### config.mk
export PLATFORM = asap7
export DESIGN_NAME = cache_arbiter
export DESIGN_NICKNAME = d
export VERILOG_FILES = /design/src/rtl/cache_arbiter.sv
export SDC_FILE = /design/constraint.sdc
export NUM_CORES = 1
export LEC_CHECK = 0
export ABC_AREA = 1
export BUFFER_PORTS_ARGS = -buffer_cell BUFx2_ASAP7_75t_R
export CAP_MARGIN = 5
export CORE_MARGIN = 1
export CORE_UTILIZATION = 29
export CORNER = WC
export DETAILED_ROUTE_END_ITERATION = 12
export PLACE_DENSITY = 0.58
export SYNTH_ARGS = -nofsm -noshare
export SYNTH_HDL_FRONTEND = slang
export SYNTH_SLANG_ARGS = --single-unit
export TNS_END_PERCENT = 10
### constraint.sdc
# times in ps, capacitances in fF
create_clock -name clk -period 380 [get_ports clk]
set_input_delay 95 -clock clk [delete_from_list [all_inputs] [get_ports clk]]
set_output_delay 95 -clock clk [all_outputs]
set_load 1 [all_outputs]
### src/rtl/cache_arbiter.sv
// Registered two-master arbiter that merges the CPU instruction and data buses onto the single
// cache port. Data has priority, bounded by a starvation counter; one request in flight at a time.
module cache_arbiter #(
    parameter int ADDR_W     = 32,
    parameter int DATA_W     = 32,
    parameter int STARVE_MAX = 4
) (
    input  logic                clk,
    input  logic                rstn,

    input  logic                i_valid,
    output logic                i_ready,
    input  logic [ADDR_W-1:0]   i_addr,
    output logic [DATA_W-1:0]   i_rdata,

    input  logic                d_valid,
    output logic                d_ready,
    input  logic [ADDR_W-1:0]   d_addr,
    input  logic [DATA_W/8-1:0] d_wmask,
    input  logic [DATA_W-1:0]   d_wdata,
    output logic [DATA_W-1:0]   d_rdata,

    output logic                m_valid,
    input  logic                m_ready,
    output logic [ADDR_W-1:0]   m_addr,
    output logic [DATA_W/8-1:0] m_wmask,
    output logic [DATA_W-1:0]   m_wdata,
    input  logic [DATA_W-1:0]   m_rdata,

    output logic [1:0]          grant
);

    localparam int CNT_W = (STARVE_MAX < 1) ? 1 : $clog2(STARVE_MAX + 1);
    localparam logic [CNT_W-1:0] CNT_MAX = CNT_W'(STARVE_MAX);

    typedef enum logic [1:0] {
        IDLE   = 2'd0,
        BUSY_I = 2'd1,
        BUSY_D = 2'd2
    } state_t;

    state_t           state;
    state_t           next_state;
    logic [CNT_W-1:0] starve_cnt;
    logic [CNT_W-1:0] starve_nxt;
    logic             grant_i;
    logic             grant_d;
    logic             done;

    // NOTE: every signal written here gets a default first, so no path can leave one unassigned
    // and infer a latch.
    always_comb begin
        next_state = state;
        grant_i    = 1'b0;
        grant_d    = 1'b0;
        done       = 1'b0;
        case (state)
            IDLE: begin
                if (d_valid && (!i_valid || (starve_cnt < CNT_MAX))) begin
                    next_state = BUSY_D;
                    grant_d    = 1'b1;
                end else if (i_valid) begin
                    next_state = BUSY_I;
                    grant_i    = 1'b1;
                end
            end
            BUSY_I, BUSY_D: begin
                if (m_ready) begin
                    next_state = IDLE;
                    done       = 1'b1;
                end
            end
            default: next_state = IDLE;
        endcase
    end

    // The count only moves on a grant edge; it saturates so a long d burst cannot wrap it.
    always_comb begin
        starve_nxt = starve_cnt;
        if (grant_d) begin
            if (!i_valid)
                starve_nxt = '0;
            else if (starve_cnt != CNT_MAX)
                starve_nxt = starve_cnt + 1'b1;
        end else if (grant_i) begin
            starve_nxt = '0;
        end
    end

    // NOTE: state registers use non-blocking assignments so every flop samples pre-edge values.
    always_ff @(posedge clk or negedge rstn) begin
        if (!rstn) begin
            state      <= IDLE;
            starve_cnt <= '0;
        end else begin
            state      <= next_state;
            starve_cnt <= starve_nxt;
        end
    end

    // The request is captured once at grant time and held until completion, so the owner's
    // inputs are free to change while the cache works.
    always_ff @(posedge clk or negedge rstn) begin
        if (!rstn) begin
            m_valid <= 1'b0;
            m_addr  <= '0;
            m_wmask <= '0;
            m_wdata <= '0;
        end else if (grant_d) begin
            m_valid <= 1'b1;
            m_addr  <= d_addr;
            m_wmask <= d_wmask;
            m_wdata <= d_wdata;
        end else if (grant_i) begin
            m_valid <= 1'b1;
            m_addr  <= i_addr;
            m_wmask <= '0;
            m_wdata <= '0;
        end else if (done) begin
            m_valid <= 1'b0;
        end
    end

    assign grant = {state == BUSY_D, state == BUSY_I};

    // Ready is gated by the owner's valid, so an owner that abandons its request gets no pulse.
    assign i_ready = (state == BUSY_I) && m_ready && i_valid;
    assign d_ready = (state == BUSY_D) && m_ready && d_valid;
    assign i_rdata = ((state == BUSY_I) && m_ready) ? m_rdata : '0;
    assign d_rdata = ((state == BUSY_D) && m_ready) ? m_rdata : '0;

endmodule

==> qor.yml, run 1 <==
status: "finished with violations"
violations: "setup timing"
grt_usage: 0.07688
dieArea_sq_um: 296.5
first_global_vias: 5774
crit_path_top_delay_cell: "DFFASRHQNx1"
path_clk_slew_ps: 41
worstReg2RegStart: "state[1]"
fillCellCount: 1245
cts_buffers: 9
slowest_delay_ps: 101
die_w_um: 17.22
overflow: 0
clockPowerShare: 0.121
io_buffers: 273
place_congestion: 0.6237
p_sw_frac: 0.4180
synth_top_area_frac: 0.4175
pre_cts_slack_ps: -3.309
drcViolationCount: 0
ys_seq_elements: 74
p_leak_uw: 1.087
synth_cell_types: 18
rsz0062_at_grt: "yes"
die_h_um: 17.22
vias: 5912
p_sw_uw: 421.3
grt_max_degree: 28
fin_crit_ps: 471.5
insertion_delay_ps: 95
fmax_ghz: 2.121
yosys.area.top_type: "DFFASRHQNx1"
cp.required_ps: 285
synth-main-ff-cell: "DFFASRHQNx1"
hold_path_depth: 3
syn2layout_area_growth_pct: 47.35
grt_pass1_wl_mm: 2.932
synthTopCellsByCount: "INVx1 (113), OAI21x1 (106), DFFASRHQNx1 (74), NAND2x1 (74), AND3x1 (66)"
hold_path_class: "in2reg"
crit_type: "reg2out"
fin_ws_ps: -91.50
drt_pass1_iterations: 4
finClkSkew_ps: 6.843
yosys-top-cells-area: "DFFASRHQNx1 (42%), OAI21x1 (18%), NAND2x1 (9.6%)"
n_antenna_cell: 0
async_reset_ff_frac: 1.000
syn_area_per_cell_sq_um: 0.1300
ys_warn_count: 1
yosysMostFrequentCell: "INVx1"
cp.arrival_ps: 377
htreeDepth: 3
min_from: "d_wdata[21]"
tns_ps: -6735
final_util: 0.4315
synth_area_sq_um: 67.19
wl_per_cell_um: 1.892
syn_inst: 517
clock_path_buffers: 2
rows: 56
synth.yosys.seq_area_share: 0.4175
cts_tree: "done"
power_frac_comb: 0.573
cp.buffers_inverters: 3
maxSlewViolCount: 0
p_int_uw: 585.5
period_share: 1.241
start_util: 0.2928
maxCapViolations: 0
drt_iter0_drc: 123
routed_via_density: 5.918
drive_above_1_share: 0.3844
final_nets: 1019
final_hold_viol_count: 0
routed_wl_mm: 1.890
coreArea_sq_um: 229.4
crit_path_end_kind: "output port"
r2r_cells: 8
io-pin-count: 274
rrSetupSlack_ps: -19
seqPwrFrac: 0.307
hpwlAfterDp_mm: 1.510
worst_pin_slew_ps: 122.6
power.density_nw_per_um2: 10180
ant_nets: 0
irDropWorstVdd_v: 0.003344
path_cells: "BUFx3 > NOR2x2 > BUFx4f > AND3x1 > BUFx3"
crit_top_cell: "BUFx3"
min_to: "m_wdata[21]"
cpLargestDelayFamily: "buffers and inverters"
cts-root-buf: "BUFx4"
r2r_end: "m_wdata[19]"
setup_viol: 139
clkSinkCount: 74
crit_fanout: 8
worstSetupStartpointType: "register"
maxSlewHeadroom: 0.6170
## routing by layer
metal	global-route usage	routed length [um]	part of all wire
M4	0.05359	297	0.16
M2	0.1677	705	0.37
M6	0	0	0
M7	0	0	0
M3	0.1358	801	0.42
M5	0.02489	86	0.046
## power groups by stage
stage                     combinational [uW]  sequential [uW]  clock (uW)
final                                    577              309         122
after global routing                     612              313         131
after CTS                                582              310         125
after detailed placement                 557              316           0
after global placement                   557              315           0
after floorplan                          362              314           0
## placed cells by master, fill, tap and decap left out, types with 2 or more instances in the layout
cell type,netlist,routed
INVx1,113,113
BUFx2,35,224
NOR3x1,33,33
AND3x1,66,66
TIEHIx1,1,74
BUFx4,0,9
CKINVDCx5p33,0,2
BUFx6f,0,13
AOI21x1,2,2
BUFx3,1,77
OAI21x1,106,106
INVx3,1,2
BUFx12f,0,3
DFFASRHQNx1,74,74
AO22x1,2,2
NAND2x1,74,74
INVx5,0,2
NOR2x2,1,3
## per-stage QoR
step	hold slack [ps]	total power, uW	instances	instance area (sq um)
after floorplan	66.75	676.6	590	70.38
after global placement	100.8	872.3	977	94.93
after detailed placement	101.4	873.0	977	94.93
after CTS	2.161	1016	997	98.71
after global routing	11.42	1056	999	99.00
final	18.59	1008	999	99.00
## final cells by class
cell class / count / area (sq um) / share of cell area
multi-input combinational: 290 / 31.32 / 0.3163
inverter: 114 / 5.045 / 0.05096
tap: 112 / 3.266 / 0.03299
sequential: 74 / 28.05 / 0.2834
tie: 74 / 3.237 / 0.03270
clock inverter: 6 / 0.9769 / 0.009867
timing repair buffer: 319 / 25.98 / 0.2624
clock buffer: 10 / 1.123 / 0.01134
## worst max-delay path by stage
stage	from	end	slack (ps)	cells after the start
6_report	state[1]	d_rdata[28]	-91	5
3_5_place_dp	state[0]	starve_cnt[1]	-3	7
5_1_grt	state[1]	d_rdata[28]	-109	5
4_1_cts	state[0]	i_rdata[17]	-94	5
3_3_place_gp	state[1]	i_rdata[14]	0.5	5
2_1_floorplan	state[1]	m_wdata[0]	1	6
## repair_timing
item                                    CTS  global route
pin swaps                                36            12
setup buffers                             3             0
endpoints found under the hold margin     0             7
endpoints found under the setup margin  101           139
hold buffers                              0             1
gates cloned                              1             1
gates resized for setup                  61             9
## registers in the layout, indices dropped and copies added, names as in the netlist
| register | count |
|---|---|
| m_wdata | 32 |
| m_wmask | 4 |
| m_valid | 1 |
| state | 2 |
| starve_cnt | 3 |
| m_addr | 32 |
## logic make-up after synthesis
logic type	count (synthesis)	synth area share
AOI/OAI and AO/OA	111	0.1927
xor gates and xnor gates	1	0.002387
buffers and inverters	152	0.1174
DFF	74	0.4175
other	1	0.0006510
and+or+nand+nor	178	0.2693
## worst reg2reg max path: stages, from the launching register on
cell         delay, ps
DFFASRHQNx1        101
BUFx3               41
BUFx2               34
NAND2x2             32
NOR2x2              38
INVx5               37
BUFx12f             44
NAND2x1             30
OAI21x1             14
Power figures use the tool's default switching activity.
==> run 2: changes to the inputs <==
Settings changed: CAP_MARGIN 5 to 20, CORE_UTILIZATION 29 to 25, PLACE_DENSITY 0.58 to 0.52.
==> run 2 against run 1 <==
The flow still finishes with violations (setup timing). Maximum frequency is 0.15% higher. Global-route usage is 0.65 points lower. Clock power hardly changed. First-iteration DRC count is 61% lower. Sequential cell count stayed put. Critical path type unchanged. Largest cell class unchanged. Highest routed layer unchanged.
==> qor.yml, run 2 (synthesized netlist as in run 1, its figures left out) <==
p_sw_frac: 0.4242
period_share: 1.239
worstReg2RegStart: "state[1]"
grt_max_degree: 37
crit_fanout: 13
slowest_delay_ps: 102
dp.cells: 981
seq_area_sq_um: 28.05
p_sw_uw: 428.6
die_h_um: 18.39
crit_path_top_delay_cell: "DFFASRHQNx1"
hpwlAfterDp_mm: 1.562
power_frac_comb: 0.576
worstSetupStartpointType: "register"
drt_iter0_drc: 48
irDropWorstVdd_v: 0.004065
p_leak_uw: 1.085
die_w_um: 18.39
finClkSkew_ps: 6.091
fillCellCount: 1368
insertion_delay_ps: 94
r2r_end: "m_addr[28]"
final_cell_mix: "BUFx2 (225), INVx1 (113), OAI21x1 (106)"
path_clk_slew_ps: 44
overflow: 0
m3_length_um: 836
grt_usage: 0.07043
vias: 5855
wl_m4_um: 283
maxSlewHeadroom: 0.6577
final_hold_viol_count: 0
maxCapViolations: 0
hold_path_class: "in2async"
htreeDepth: 3
maxSlewViolCount: 0
reg_top3: "m_addr: 32 flops, m_wdata: 32 flops, m_wmask: 4 flops"
power_uw: 1010
fin_crit_ps: 470.8
status: "finished with violations"
fin_ws_ps: -90.78
p_int_uw: 580.8
violations: "setup timing"
drive_above_1_share: 0.3831
tns_ps: -7105
cpLargestDelayFamily: "buffers and inverters"
cp.required_ps: 285
cts_buffers: 9
crit_type: "reg2out"
place_congestion: 0.5940
cts_tree: "done"
start_util: 0.2535
worst_pin_slew_ps: 109.5
drt_pass1_iterations: 4
clkSinkCount: 74
clockPowerShare: 0.118
setup_viol: 139
rsz0062_at_grt: "yes"
cp.buffers_inverters: 3
multi_input_area_sq_um: 31.32
final_common_cell: "BUFx2"
r2r_cells: 7
crit_path_end_kind: "output port"
path_depth: 5
coreArea_sq_um: 265.1
power.density_nw_per_um2: 10180
n_antenna_cell: 0
final_cell_area_sq_um: 99.29
grt_pass1_wl_mm: 3.022
seqPwrFrac: 0.306
first_global_vias: 5737
whs_ps: 16.73
dieArea_sq_um: 338.3
syn2layout_area_growth_pct: 47.79
stdcell_count: 1005
io_buffers: 273
final_nets: 1017
cts-root-buf: "BUFx4"
rrSetupSlack_ps: -29
wl_per_cell_um: 1.972
dpl_cell_area_sq_um: 95.16
fmax_ghz: 2.124
cp.arrival_ps: 376
ant_nets: 0
crit_top_cell: "BUFx3"
routed_wl_mm: 1.982
routed_via_density: 5.826
m2Wirelength_um: 761
drcViolationCount: 0
clock_path_buffers: 2
io-pin-count: 274
path_cells: "BUFx3 > NOR2x2 > BUFx6f > AND3x1 > BUFx3"
rows: 60
[run 2: metal layers]
layer  vias to the layer above  share of wire  global-route usage
M2                        3048           0.38              0.1559
M5                           0          0.050             0.02637
M1                        2265              -                   -
M4                         114           0.14             0.04659
M3                         428           0.42              0.1217
M6                           0              0                   0
M7                           -              0                   0
[run 2: worst max-delay path by stage]
stage	slack (ps)	from	endpoint
after global placement	4	state[0]	i_rdata[16]
after global routing	-108	state[1]	d_rdata[21]
after CTS	-96	state[0]	i_rdata[16]
final	-91	state[0]	i_rdata[18]
after floorplan	1	state[1]	m_wdata[0]
after detailed placement	1	state[0]	i_rdata[16]
[run 2: per-stage QoR]
stage | worst slack (ps) | util
detailed placement | 1.447 | 0.3590
CTS | -95.51 | 0.3732
floorplan | 1.061 | -
finish | -90.78 | 0.3746
global route | -108.4 | 0.3746
global placement | 3.622 | 0.3590
[run 2: final cells by class]
type / instances / area share
sequential: 74 / 0.2825
timing repair buffer: 317 / 0.2604
tap: 120 / 0.03524
multi-input combinational: 290 / 0.3154
tie: 74 / 0.03260
inverter: 114 / 0.05095
clock buffer: 9 / 0.009251
clock inverter: 7 / 0.01366
[run 2: power groups by stage]
stage	sequential [uW]	combinational, uW	clock, uW
global placement	316	567	0
finish	309	582	119
CTS	310	586	124
global route	313	618	130
detailed placement	316	567	0
floorplan	314	362	0
[run 2: timing repair]
item / 4_1_cts / 5_1_grt
setup endpoints to repair: 75 / 139
pin swaps: 35 / 12
gates cloned: 2 / 0
resized for setup: 58 / 10
hold buffers: 1 / 0
setup buffers: 4 / 1
endpoints found under the hold margin: 17 / 0
==> run 3: changes to the inputs <==
Settings changed: BUFFER_PORTS_ARGS -buffer_cell BUFx2_ASAP7_75t_R to -buffer_cell BUFx4_ASAP7_75t_R.
==> run 3 against run 2 <==
The run still ends with setup timing unresolved. Clock power up 7%. First-iteration DRC count increased by 88%. Setup slack got worse by 11 ps. Maximum frequency shrank 2.2%.
==> qor.yml, run 3 (synthesized netlist as in run 1, its figures left out) <==
status: "finished with violations"
violations: "setup timing"
overflow: 0
p_leak_uw: 1.343
slowest_delay_ps: 106
clock_path_buffers: 2
final_common_cell: "BUFx4"
cp.arrival_ps: 386
cts_buffers: 9
routed_wl_mm: 2.041
worst_pin_slew_ps: 133.3
power.density_nw_per_um2: 10170
grt_usage: 0.07190
stdcell_count: 1006
io_buffers: 273
dieArea_sq_um: 338.3
pre_cts_slack_ps: 3.396
drt_iter0_drc: 90
seqPwrFrac: 0.284
maxSlewViolCount: 0
crit_type: "reg2out"
p_sw_uw: 425.1
maxCapViolations: 0
grt_pass1_wl_mm: 3.072
cts_tree: "done"
dpl_cell_area_sq_um: 103.2
p_sw_frac: 0.3897
die_h_um: 18.39
routed_via_density: 5.771
n_antenna_cell: 0
ant_nets: 0
crit_path_top_delay_cell: "DFFASRHQNx1"
syn2layout_area_growth_pct: 59.72
finClkSkew_ps: 5.738
first_global_vias: 5730
hold_path_class: "in2async"
die_w_um: 18.39
path_cells: "BUFx3 > NOR2x2 > BUFx6f > AND3x1 > BUFx4f"
rsz0062_at_grt: "yes"
worstSetupStartpointType: "register"
reg_top3: "m_addr: 32 flops, m_wdata: 32 flops, m_wmask: 4 flops"
maxSlewHeadroom: 0.5833
crit_path_end_kind: "output port"
final_cell_area_sq_um: 107.3
period_share: 1.267
drcViolationCount: 0
wl_per_cell_um: 2.029
irDropWorstVdd_v: 0.003606
final_cell_mix: "BUFx4 (221), INVx1 (112), OAI21x1 (106)"
fin_crit_ps: 481.3
clkSinkCount: 74
path_clk_slew_ps: 39
cts-root-buf: "BUFx4"
crit_fanout: 18
htreeDepth: 3
drt_pass1_iterations: 4
p_int_uw: 664.4
hpwlAfterDp_mm: 1.600
clockPowerShare: 0.117
final_nets: 1018
final_util: 0.4048
coreArea_sq_um: 265.1
dp.cells: 982
rows: 60
io-pin-count: 274
setup_viol: 138
fin_ws_ps: -101.3
cp.required_ps: 285
grt_max_degree: 34
place_congestion: 0.5861
insertion_delay_ps: 93
fmax_ghz: 2.078
final_hold_viol_count: 0
start_util: 0.2535
vias: 5806
tns_ps: -8768
drive_above_1_share: 0.3860
power_frac_comb: 0.600
-- run 3: cell count changes in the layout (fill, tap and decap cells not counted), sizes merged --
| cell | change |
|---|---|
| CKINVDC | -3 |
| BUF | +4 |
-- run 3: final timing paths --
kind                                  start  cells after the start  slack [ps]     endpoint
worst max-delay path               state[1]                      5        -101  d_rdata[25]
worst min register to register      m_valid                      2         100      m_valid
max in group asynchronous              rstn                      2         251   m_addr[23]
worst min-delay path                   rstn                      1          12  m_wdata[13]
min in group clk                d_wdata[21]                      3          33  m_wdata[21]
worst max register to register     state[1]                      9         -45   m_addr[10]
-- run 3: power groups by stage --
stage	clock, uW	sequential, uW	combinational, uW
final	127	310	654
after detailed placement	0	315	637
after global routing	138	313	691
after CTS	132	310	652
after floorplan	0	314	362
after global placement	0	315	638
-- run 3: timing repair --
action / CTS / global route
resized for setup: 48 / 35
pin swaps: 31 / 15
setup buffers: 1 / 4
gates cloned: 2 / 1
endpoints found under the setup margin: 68 / 133
hold buffers: 0 / 0
-- run 3: cell type report --
cell class | count | area (sq um)
sequential | 74 | 28.05
multi-input combinational | 290 | 31.38
tap | 120 | 3.499
fill | 1371 | 157.8
tie | 74 | 3.237
clock buffer | 12 | 1.400
clock inverter | 4 | 0.3937
timing repair buffer | 318 | 34.28
inverter | 114 | 5.074
-- run 3: per-stage QoR --
step	total power, uW	hold WS (ps)
CTS	1093	13.80
detailed placement	952.2	101.8
floorplan	676.6	66.75
global placement	952.9	101.3
global route	1142	10.24
finish	1091	12.16
-- run 3: worst max-delay path: cells and delay by family, from the launching register on --
| kind | cells | cell delay, ps |
|---|---|---|
| simple gates | 2 | 71 |
| flops | 1 | 106 |
| buf+inv | 3 | 113 |
-- run 3: layer usage --
metal  wire length, um  GRT usage
M2                 766     0.1548
M3                 843     0.1218
M4                 302    0.05060
M5                 128    0.03192
M6                   0          0
M7                   0          0
